[config.mk]
export PLATFORM = asap7
export DESIGN_NAME = hazard_stall_unit_flat
export DESIGN_NICKNAME = d
export VERILOG_FILES = /design/src/rtl/hazard_stall_unit_if.sv /design/src/rtl/hazard_stall_unit.sv /design/src/flat_wrapper.sv
export SDC_FILE = /design/constraint.sdc
export NUM_CORES = 1
export LEC_CHECK = 0
export BUFFER_PORTS_ARGS = -buffer_cell BUFx4_ASAP7_75t_R
export CAP_MARGIN = 20
export CORE_ASPECT_RATIO = 1.4
export CORE_MARGIN = 3
export CORE_UTILIZATION = 45
export CORNER = TC
export DETAILED_ROUTE_END_ITERATION = 12
export PLACE_DENSITY = 0.71
export SYNTH_ARGS = -nofsm -noshare
export SYNTH_HDL_FRONTEND = slang
export SYNTH_SLANG_ARGS = --single-unit
[constraint.sdc]
# times in ps, capacitances in fF
create_clock -name clk -period 710 [get_ports clk]
set_clock_uncertainty 5 [all_clocks]
set_input_delay 142 -clock clk [delete_from_list [all_inputs] [get_ports clk]]
set_output_delay 142 -clock clk [all_outputs]
set_load 2 [all_outputs]
[src/rtl/hazard_stall_unit_if.sv]
// hazard_stall_unit_if: hazard detection inputs from the pipeline and stall/flush controls back to it.
interface hazard_stall_unit_if #(
  parameter int REG_W = 5,
  parameter int CNT_W = 16
);
  logic MemRead_ex;
  logic [REG_W-1:0] Rd_ex;
  logic [REG_W-1:0] regA_id;
  logic [REG_W-1:0] regB_id;
  logic useA_id;
  logic useB_id;
  logic br_taken_ex;
  logic dmem_wait;
  logic cnt_clear;
  logic pc_write;
  logic ifid_write;
  logic ifid_flush;
  logic idex_bubble;
  logic pipe_hold;
  logic busy;
  logic [CNT_W-1:0] stall_count;
  modport master (
    output MemRead_ex, Rd_ex, regA_id, regB_id, useA_id, useB_id, br_taken_ex, dmem_wait, cnt_clear,
    input pc_write, ifid_write, ifid_flush, idex_bubble, pipe_hold, busy, stall_count
  );
  modport slave (
    input MemRead_ex, Rd_ex, regA_id, regB_id, useA_id, useB_id, br_taken_ex, dmem_wait, cnt_clear,
    output pc_write, ifid_write, ifid_flush, idex_bubble, pipe_hold, busy, stall_count
  );
endinterface

[src/rtl/hazard_stall_unit.sv]
// hazard_stall_unit: load-use stalls, taken-branch flushes, memory-wait freeze and a saturating stall counter.
module hazard_stall_unit #(
  parameter int REG_W = 5,
  parameter int ZERO_REG = 31,
  parameter int BR_FLUSH = 2,
  parameter int CNT_W = 16
) (
  input logic clk,
  input logic rst_n,
  hazard_stall_unit_if.slave hz
);
  typedef enum logic {RUN, FLUSH} state_t;
  state_t state, nextState;
  logic [2:0] fcnt, nextFcnt;
  logic [CNT_W-1:0] stallCnt;
  logic luHit, stallCyc;
  assign luHit = hz.MemRead_ex && (hz.Rd_ex != REG_W'(ZERO_REG)) &&
                 ((hz.useA_id && hz.regA_id == hz.Rd_ex) || (hz.useB_id && hz.regB_id == hz.Rd_ex));
  always_ff @(posedge clk or negedge rst_n)
    if (!rst_n) begin
      state <= RUN;
      fcnt <= '0;
    end else begin
      state <= nextState;
      fcnt <= nextFcnt;
    end
  // Reset forces a NOP into both front registers while the PC is held.
  always_comb begin
    nextState = state;
    nextFcnt = fcnt;
    hz.pc_write = 1'b1;
    hz.ifid_write = 1'b1;
    hz.ifid_flush = 1'b0;
    hz.idex_bubble = 1'b0;
    hz.pipe_hold = 1'b0;
    stallCyc = 1'b0;
    if (!rst_n) begin
      hz.pc_write = 1'b0;
      hz.ifid_write = 1'b0;
      hz.ifid_flush = 1'b1;
      hz.idex_bubble = 1'b1;
    end else if (hz.dmem_wait) begin
      hz.pipe_hold = 1'b1;
      hz.pc_write = 1'b0;
      hz.ifid_write = 1'b0;
      stallCyc = 1'b1;
    end else if (state == FLUSH) begin
      hz.ifid_flush = 1'b1;
      hz.idex_bubble = 1'b1;
      stallCyc = 1'b1;
      nextFcnt = fcnt - 3'd1;
      nextState = (fcnt == 3'd1) ? RUN : FLUSH;
    end else if (hz.br_taken_ex) begin
      hz.ifid_flush = 1'b1;
      hz.idex_bubble = 1'b1;
      stallCyc = 1'b1;
      if (BR_FLUSH > 1) begin
        nextState = FLUSH;
        nextFcnt = 3'(BR_FLUSH - 1);
      end
    end else if (luHit) begin
      hz.pc_write = 1'b0;
      hz.ifid_write = 1'b0;
      hz.idex_bubble = 1'b1;
      stallCyc = 1'b1;
    end
  end
  always_ff @(posedge clk or negedge rst_n)
    if (!rst_n) stallCnt <= '0;
    else if (hz.cnt_clear) stallCnt <= '0;
    else if (stallCyc && stallCnt != '1) stallCnt <= stallCnt + 1'b1;
  assign hz.stall_count = stallCnt;
  assign hz.busy = (state == FLUSH);
endmodule

[src/flat_wrapper.sv]
// flat-port wrapper written by rule: the top's interface ports become plain ports
module hazard_stall_unit_flat 
#(
  parameter int REG_W = 5,
  parameter int ZERO_REG = 31,
  parameter int BR_FLUSH = 2,
  parameter int CNT_W = 16
)
  (clk, rst_n, hz_MemRead_ex, hz_Rd_ex, hz_regA_id, hz_regB_id, hz_useA_id, hz_useB_id, hz_br_taken_ex, hz_dmem_wait, hz_cnt_clear, hz_pc_write, hz_ifid_write, hz_ifid_flush, hz_idex_bubble, hz_pipe_hold, hz_busy, hz_stall_count);
  hazard_stall_unit_if #(.REG_W(REG_W), .CNT_W(CNT_W)) hz_i ();
  input logic clk;
  input logic rst_n;
  input wire logic [$bits(hz_i.MemRead_ex)-1:0] hz_MemRead_ex;
  input wire logic [$bits(hz_i.Rd_ex)-1:0] hz_Rd_ex;
  input wire logic [$bits(hz_i.regA_id)-1:0] hz_regA_id;
  input wire logic [$bits(hz_i.regB_id)-1:0] hz_regB_id;
  input wire logic [$bits(hz_i.useA_id)-1:0] hz_useA_id;
  input wire logic [$bits(hz_i.useB_id)-1:0] hz_useB_id;
  input wire logic [$bits(hz_i.br_taken_ex)-1:0] hz_br_taken_ex;
  input wire logic [$bits(hz_i.dmem_wait)-1:0] hz_dmem_wait;
  input wire logic [$bits(hz_i.cnt_clear)-1:0] hz_cnt_clear;
  output wire logic [$bits(hz_i.pc_write)-1:0] hz_pc_write;
  output wire logic [$bits(hz_i.ifid_write)-1:0] hz_ifid_write;
  output wire logic [$bits(hz_i.ifid_flush)-1:0] hz_ifid_flush;
  output wire logic [$bits(hz_i.idex_bubble)-1:0] hz_idex_bubble;
  output wire logic [$bits(hz_i.pipe_hold)-1:0] hz_pipe_hold;
  output wire logic [$bits(hz_i.busy)-1:0] hz_busy;
  output wire logic [$bits(hz_i.stall_count)-1:0] hz_stall_count;
  assign hz_i.MemRead_ex = hz_MemRead_ex;
  assign hz_i.Rd_ex = hz_Rd_ex;
  assign hz_i.regA_id = hz_regA_id;
  assign hz_i.regB_id = hz_regB_id;
  assign hz_i.useA_id = hz_useA_id;
  assign hz_i.useB_id = hz_useB_id;
  assign hz_i.br_taken_ex = hz_br_taken_ex;
  assign hz_i.dmem_wait = hz_dmem_wait;
  assign hz_i.cnt_clear = hz_cnt_clear;
  assign hz_pc_write = hz_i.pc_write;
  assign hz_ifid_write = hz_i.ifid_write;
  assign hz_ifid_flush = hz_i.ifid_flush;
  assign hz_idex_bubble = hz_i.idex_bubble;
  assign hz_pipe_hold = hz_i.pipe_hold;
  assign hz_busy = hz_i.busy;
  assign hz_stall_count = hz_i.stall_count;
  hazard_stall_unit #(.REG_W(REG_W), .ZERO_REG(ZERO_REG), .BR_FLUSH(BR_FLUSH), .CNT_W(CNT_W)) u_core (.clk(clk), .rst_n(rst_n), .hz(hz_i));
endmodule
==> results of run 1 <==
==> cells by family after synthesis <==
group | after synthesis
xor gates and xnor gates | 11
other | 1
AOI/OAI and AO/OA | 36
buffers and inverters | 35
and+or+nand+nor | 56
DFF | 20
==> layout make-up <==
cell class	count	area (sq um)
sequential	20	7.582
clock buffer	4	0.3937
tap	56	1.633
tie	20	0.8748
inverter	29	1.268
timing repair buffer	44	4.491
fill	249	15.31
multi-input combinational	103	10.91
==> power by group <==
part / total [mW] / internal, mW / switching (mW)
Sequential: 0.0249 / 0.0228 / 0.00211
Combinational: 0.0199 / 0.0108 / 0.00899
Clock: 0.0192 / 0.00908 / 0.0101
Total: 0.0639 / 0.0427 / 0.0212
==> critical path, stage by stage <==
cell and delay [ps]:
BUFx4 24, XNOR2x2 30, AND4x1 32, AOI22x1 17
OR3x1 35, AND3x1 21, OAI21x1 12, BUFx4 28
==> registers in the layout (all words and copies together), names as in the netlist <==
signal                 cells
u_core.hz.stall_count     16
u_core.hz.busy             1
u_core.fcnt                3
==> final timing paths <==
check	cells past startpoint	from	to
setup reg to reg	6	u_core.hz.stall_count[0]$_DFFE_PN0P_	u_core.hz.stall_count[5]$_DFFE_PN0P_
min in group asynchronous	1	rst_n	u_core.hz.stall_count[12]$_DFFE_PN0P_
setup / recovery	8	hz_Rd_ex[3]	hz_idex_bubble
max in group asynchronous	1	rst_n	u_core.fcnt[0]$_DFFE_PN0P_
hold / removal	1	u_core.hz.stall_count[9]$_DFFE_PN0P_	u_core.hz.stall_count[9]$_DFFE_PN0P_
hold reg to reg	1	u_core.hz.stall_count[9]$_DFFE_PN0P_	u_core.hz.stall_count[9]$_DFFE_PN0P_
==> cell usage in the layout (no fill, tap or decap), types with 2 or more instances in the layout <==
cell type / netlist / layout
AND4x1: 2 / 2
OA211x2: 3 / 3
NAND2x1: 10 / 10
AND3x2: 8 / 8
BUFx4: 0 / 44
XNOR2x2: 11 / 11
OAI22x1: 2 / 2
NOR3x1: 2 / 2
AND2x2: 8 / 8
OA21x2: 5 / 5
AO21x1: 17 / 17
OR3x1: 7 / 7
NAND2x2: 2 / 2
NOR2x1: 7 / 7
INVx1: 29 / 29
AND3x1: 5 / 5
OAI21x1: 2 / 2
DFFASRHQNx1: 20 / 20
AOI21x1: 4 / 4
TIEHIx1: 1 / 20
OR5x1: 2 / 2
BUFx2: 3 / 3
==> routing by layer <==
layer / global-route usage / wire, um
M7: 0 / 0
M6: 0 / 0
M5: 0.01020 / 17
M4: 0.04785 / 118
M3: 0.07081 / 229
M2: 0.06093 / 145
==> stage by stage <==
stage                     hold slack, ps  area (sq um)
after CTS                          58.11         27.15
after global routing               60.05         27.15
final                              57.94         27.15
after global placement             58.12         26.75
after detailed placement           59.37         26.75
after floorplan                    55.35         21.23
==> metrics.csv, run 1 <==
metric,value,unit
status,"complete, no violations",
areaGrowthSynthToFinish,33.10,%
grt_pass1_wl,804,um
synthCells,159,
synth_cell_type_count,29,
start_util,0.4804,
start_kind,input port,
fin_cells,276,
layout.nets,244,
synth_comb_area_leader,simple AND/OR/NAND/NOR gates,
tightest_slew,213.9,ps
cp.required,563,ps
drt_pre_antenna_iters,4,
maxSlewHeadroom,0.3316,
ys_ff_latch,20,
rows,28,
hold_viol,0,
synth-simple-area-share,0.2652,
core,42.46,sq um
worstPathMaxFanout,3,
ant_nets,0,
grt_max_degree,26,
clockBufferDepth,2,
wirelength,510,um
total_power,0.06394,mW
min_period,488.8,ps
worstPathArrival,342,ps
cts.sinks,20,
crit_type,input port to primary output,
io_pins,45,
via_per_inst,5.630,
grt_pass1_vias,1573,
rsz0062_at_grt,false,
diodes,0,
synth_top_area_cell,DFFASRHQNx1,
via_count,1554,
reg2reg_slack,324,ps
leakage,22.13,nW
setup_viol,0,
dieArea,163.3,sq um
finalCoreUtilization,0.6394,
syn_area,20.40,sq um
drtIter0Drc,37,
cts_hold_buffers,0,
io_buffers,44,
synth_top_area_share,0.3717,
die_x,11.69,um
grtUsageTotal,0.03821,
wl_per_cell,1.848,um
ir_worst_vdd,1.284,mV
synth.avg_cell_area,0.1283,sq um
yosysSeqAreaShare,0.3717,
fmax,2.046,GHz
worstSetupEndpointType,primary output,
gp_congestion,0.4907,
clkTransAtPathRegs,34,ps
min_period_over_period,0.6885,
h-tree-depth,1,
yosysWarnings,1,
postLayoutSetupSlackWorst,221.2,ps
root_buffer,BUFx2,
cts_resized,0,
synth.top_cells.by_count,"INVx1 (29), DFFASRHQNx1 (20), AO21x1 (17), XNOR2x2 (11), NAND2x1 (10)",
cts_tree,done,
insertion_delay,47,ps
finalMaxSlewViolations,0,
powerDensity,2355,nW/um^2
yosysMostFrequentCell,INVx1,
post-dp-hpwl,439.8,um
cts_setup_buffers,0,
drive_gt1_frac,0.3955,
drc,0,
grt-ovfl-total,0,
synthAdderAreaFrac,0,
synth_flop_cell,DFFASRHQNx1,
post-place-ws,221.8,ps
maxCapViolCount,0,
die_y,13.97,um
cts_inserted_buffers,3,
async_flop_share,1.000,
synth_compound_area_frac,0.1830,
setup_tns,0,ps
hp-class,flop to flop,
synth_area_leaders,"DFFASRHQNx1 (37%), XNOR2x2 (8.6%), AO21x1 (7.3%)",
synth_xor_area_frac,0.08649,
dp.cells,272,
(Power assumes the default switching activity.)
==> run 2, diff against run 1 <==
--- a/config.mk
+++ b/config.mk
@@ -12,7 +12,7 @@
 export CORE_UTILIZATION = 45
 export CORNER = TC
 export DETAILED_ROUTE_END_ITERATION = 12
-export PLACE_DENSITY = 0.71
+export PLACE_DENSITY = 0.74
 export SYNTH_ARGS = -nofsm -noshare
 export SYNTH_HDL_FRONTEND = slang
 export SYNTH_SLANG_ARGS = --single-unit
==> constraint.sdc (replaced) <==
# times in ps, capacitances in fF
create_clock -name clk -period 440 [get_ports clk]
set_clock_uncertainty 5 [all_clocks]
set_input_delay 88 -clock clk [delete_from_list [all_inputs] [get_ports clk]]
set_output_delay 88 -clock clk [all_outputs]
set_load 2 [all_outputs]
==> metrics.csv, run 2 (same netlist as run 1, synthesis figures left out) <==
metric,value,unit,change
worstPathArrival,290,ps,-52 ps
min_period,383.0,ps,
cts_tree,done,,
die_x,11.69,um,unchanged
die_y,13.97,um,unchanged
crit_top_cell,BUFx4,,
drtIter0Drc,16,,-57%
drt_pre_antenna_iters,2,,-2
cts.sinks,20,,unchanged
status,"complete, no violations",,
fmax,2.611,GHz,
h-tree-depth,1,,unchanged
setup_viol,0,,unchanged
start_kind,input port,,
gp_congestion,0.4991,,+1.7%
leakage,22.46,nW,+1.5%
post-place-ws,58.25,ps,-163.6 ps
tightest_slew,109.7,ps,-104.2 ps
clockBufferDepth,2,,unchanged
cts_inserted_buffers,3,,unchanged
cts_hold_buffers,0,,unchanged
io_buffers,44,,unchanged
hp-class,input port to flop,,
via_per_inst,5.676,,+0.81%
dp.cells,274,,+0.74%
slowest_delay,36,ps,about the same
grt-ovfl-total,0,,unchanged
insertion_delay,47,ps,about the same
cts_setup_buffers,0,,unchanged
start_util,0.4804,,unchanged
post-dp-hpwl,444.1,um,+0.98%
root_buffer,BUFx2,,
setup_tns,0,ps,unchanged
finalMaxSlewViolations,0,,unchanged
maxCapViolCount,0,,unchanged
ir_worst_vdd,2.374,mV,+85%
ant_nets,0,,unchanged
largest_reg_flops,16,,unchanged
drive_gt1_frac,0.4009,,+0.005446
fin_area,27.38,sq um,+0.86%
hold_viol,0,,unchanged
io_pins,45,,unchanged
layout.nets,246,,+0.82%
via_count,1578,,+1.5%
finalCoreUtilization,0.6449,,+0.005495
cpMaxStageDelayCell,OR3x1,,
grtUsageTotal,0.03709,,-0.001120
grt_pass1_vias,1564,,-0.57%
final_cell_mix,"BUFx4 (44), INVx1 (29), DFFASRHQNx1 (20), TIEHIx1 (20), AO21x1 (17)",,
core,42.46,sq um,unchanged
clkTransAtPathRegs,35,ps,about the same
cts_resized,0,,unchanged
diodes,0,,unchanged
powerDensity,3808,nW/um^2,+62%
dieArea,163.3,sq um,unchanged
worstPathMaxFanout,3,,unchanged
fin_hold_ws,49.73,ps,-8.213 ps
wl_per_cell,1.813,um,-1.9%
place_area,26.99,sq um,+0.87%
final_common_cell,BUFx4,,
drc,0,,unchanged
postLayoutSetupSlackWorst,57.03,ps,-164.1 ps
areaGrowthSynthToFinish,34.24,%,
min_period_over_period,0.8704,,
total_power,0.1043,mW,+63%
rsz0062_at_grt,false,,
n_fill_cell,238,,-4.4%
grt_max_degree,24,,-7.7%
crit_type,input port to primary output,,
cp_cell_sequence,BUFx4 > XNOR2x2 > AND4x1 > AOI22x1 > OR3x1 > AND3x1 > OAI21x1 > BUFx4,,
worstSetupEndpointType,primary output,,
grt_pass1_wl,778,um,-3.2%
wirelength,504,um,-1.2%
maxSlewHeadroom,0.6573,,+0.3258
rows,28,,unchanged
cp.required,347,ps,-216 ps
reg2reg_slack,80,ps,-245 ps
fin_cells,278,,+0.72%
run 2: cell count changes in the layout (fill, tap and decap cells not counted):
cell	delta
BUFx3	+1
BUFx6f	+1
run 2: cell type report:
type	count	area, sq um	share of cell area
Timing Repair Buffer	46	4.724	0.1725
Sequential cell	20	7.582	0.2769
Multi-Input combinational cell	103	10.91	0.3983
Clock buffer	4	0.3937	0.01438
Tap cell	56	1.633	0.05964
Tie cell	20	0.8748	0.03195
Inverter	29	1.268	0.04633
run 2: worst max-delay path, delay by kind of cell:
family / cells / cell delay (ps)
simple gates: 3 / 89
buf+inv: 2 / 53
xor+xnor: 1 / 30
compound gates: 2 / 29
run 2: path summary, 6_finish.rpt:
check,depth (start not counted),from,to
min in group asynchronous,2,rst_n,u_core.hz.stall_count[11]$_DFFE_PN0P_
max,8,hz_Rd_ex[2],hz_idex_bubble
min,2,hz_cnt_clear,u_core.hz.stall_count[14]$_DFFE_PN0P_
max in group asynchronous,2,rst_n,u_core.hz.stall_count[6]$_DFFE_PN0P_
max reg2reg,7,u_core.hz.stall_count[0]$_DFFE_PN0P_,u_core.hz.stall_count[5]$_DFFE_PN0P_
min reg2reg,1,u_core.hz.stall_count[9]$_DFFE_PN0P_,u_core.hz.stall_count[9]$_DFFE_PN0P_
run 2: routing by layer:
layer	part of all wire	wire (um)	vias up	global-route usage
M5	0.028	14	0	0.008983
M6	0	0	0	0
M3	0.46	232	95	0.07208
M4	0.22	110	14	0.04346
M1	-	-	629	-
M2	0.29	147	840	0.05866
M7	0	0	-	0
run 2: power by group:
part / switching, mW / internal (mW) / total [mW] / leakage, nW
logic: 0.0146 / 0.0181 / 0.0327 / 18.9
registers: 0.00338 / 0.0368 / 0.0402 / 3.07
clock network: 0.0167 / 0.0147 / 0.0314 / 0.443
total: 0.0347 / 0.0695 / 0.104 / 22.5
==> run 3, diff against run 2 <==
--- a/config.mk
+++ b/config.mk
@@ -9,10 +9,10 @@
 export CAP_MARGIN = 20
 export CORE_ASPECT_RATIO = 1.4
 export CORE_MARGIN = 3
-export CORE_UTILIZATION = 45
+export CORE_UTILIZATION = 47
 export CORNER = TC
 export DETAILED_ROUTE_END_ITERATION = 12
-export PLACE_DENSITY = 0.74
+export PLACE_DENSITY = 0.77
 export SYNTH_ARGS = -nofsm -noshare
 export SYNTH_HDL_FRONTEND = slang
 export SYNTH_SLANG_ARGS = --single-unit
==> metrics.csv, run 3 (same netlist as run 1, synthesis figures left out) <==
metric,value,unit,change
clkTransAtPathRegs,33,ps,-3 ps
insertion_delay,46,ps,about the same
cts_setup_buffers,0,,unchanged
start_util,0.5080,,+0.02757
grt_pass1_wl,783,um,+0.64%
finalMaxSlewViolations,0,,unchanged
cts_hold_buffers,0,,unchanged
core,40.15,sq um,-5.4%
min_period_over_period,0.8614,,-0.008940
crit_type,input port to primary output,,
via_per_inst,5.713,,+0.64%
cpMaxStageDelayCell,OR3x1,,
areaGrowthSynthToFinish,32.81,%,
drtIter0Drc,56,,+40
rr_endpoint,u_core.hz.stall_count[4]$_DFFE_PN0P_,,
cp.buffers_inverters,2,,unchanged
cp.required,347,ps,about the same
h-tree-depth,1,,unchanged
clockBufferDepth,2,,unchanged
maxCapViolCount,0,,unchanged
drive_gt1_frac,0.3982,,-0.002711
hp-class,input port to async pin,,
total_power,0.09516,mW,-8.7%
final_common_cell,BUFx4,,
r2r_cells,7,,unchanged
ant_nets,0,,unchanged
powerDensity,3513,nW/um^2,-7.8%
io_pins,45,,unchanged
io_buffers,44,,unchanged
via_count,1571,,-0.44%
hold_viol,0,,unchanged
post-dp-hpwl,447.2,um,+0.70%
drc,0,,unchanged
dieArea,159.6,sq um,-2.3%
fmax,2.638,GHz,+1.0%
path_depth,8,,unchanged
worstPathMaxFanout,3,,unchanged
worstPathArrival,286,ps,-4 ps
leakage,22.11,nW,-1.6%
grtUsageTotal,0.03770,,+0.0006159
grt-ovfl-total,0,,unchanged
wl_per_cell,1.833,um,+1.1%
die_y,13.79,um,-1.2%
reg2reg_slack,98,ps,+19 ps
setup_tns,0,ps,unchanged
reg2reg_from,u_core.hz.stall_count[0]$_DFFE_PN0P_,,
largest_reg_flops,16,,unchanged
status,"complete, no violations",,
crit_top_cell,BUFx4,,
rsz0062_at_grt,false,,
crit_family,simple AND/OR/NAND/NOR gates,,
root_buffer,BUFx2,,
min_period,379.0,ps,-3.934 ps
diodes,0,,unchanged
grt_pass1_vias,1560,,-0.26%
setup_viol,0,,unchanged
tightest_slew,79.94,ps,-29.71 ps
drt_pre_antenna_iters,2,,unchanged
cp_cell_sequence,BUFx4 > XNOR2x2 > AND4x1 > AOI22x1 > OR3x1 > AND3x1 > OAI21x1 > BUFx4,,
final_cell_mix,"BUFx4 (44), INVx1 (29), DFFASRHQNx1 (20), TIEHIx1 (20), AO21x1 (17)",,
wirelength,504,um,unchanged
maxSlewHeadroom,0.7502,,+0.09285
fin_hold_ws,30.24,ps,-19.48 ps
cts_inserted_buffers,3,,unchanged
rows,27,,-3.6%
die_x,11.57,um,-1.1%
start_kind,input port,,
slowest_delay,35,ps,about the same
grt_max_degree,25,,+4.2%
cts_resized,0,,unchanged
layout.nets,246,,unchanged
ir_worst_vdd,2.388,mV,+0.56%
gp_congestion,0.5256,,+5.3%
worstSetupEndpointType,primary output,,
cts_tree,done,,
cts.sinks,20,,unchanged
-- run 3: changes by cell type in the layout (fill, tap and decap cells not counted), sizes merged --
cell,delta
BUF,-1
-- run 3: worst max-delay path by stage --
stage,startpoint,to
after floorplan,hz_Rd_ex[3],hz_pc_write
after global placement,hz_Rd_ex[3],hz_idex_bubble
after detailed placement,hz_Rd_ex[2],hz_idex_bubble
after CTS,hz_Rd_ex[2],hz_idex_bubble
after global routing,hz_Rd_ex[0],hz_idex_bubble
final,hz_Rd_ex[3],hz_idex_bubble
-- run 3: per-stage QoR --
stage | utilization | cells | cell area, sq um | worst slack (ps)
floorplan | - | 178 | 21.23 | 99.32
global placement | 0.6692 | 272 | 26.87 | 62.23
detailed placement | 0.6692 | 272 | 26.87 | 59.29
CTS | 0.6747 | 275 | 27.09 | 59.18
global route | 0.6747 | 275 | 27.09 | 55.21
finish | 0.6747 | 275 | 27.09 | 60.96
-- run 3: power breakdown --
group	internal, mW	switching [mW]
registers	0.0368	0.00334
logic	0.0179	0.0147
clock network	0.00715	0.0153
-- run 3: final cells by class --
| cell class | instances | area [sq um] |
|---|---|---|
| inverter | 29 | 1.268 |
| sequential | 20 | 7.582 |
| tie | 20 | 0.8748 |
| clock buffer | 3 | 0.2187 |
| fill | 229 | 13.06 |
| tap | 54 | 1.575 |
| timing repair buffer | 46 | 4.666 |
| multi-input combinational | 103 | 10.91 |
-- run 3: routing by layer --
layer  vias up  GRT usage  share of wire  wire length [um]
M4          14    0.04407           0.22               111
M2         834    0.06040           0.29               145
M3          95    0.07405           0.47               236
M5           0   0.007607          0.022                11
M7           -          0              0                 0
M6           0          0              0                 0
M1         628          -              -                 -
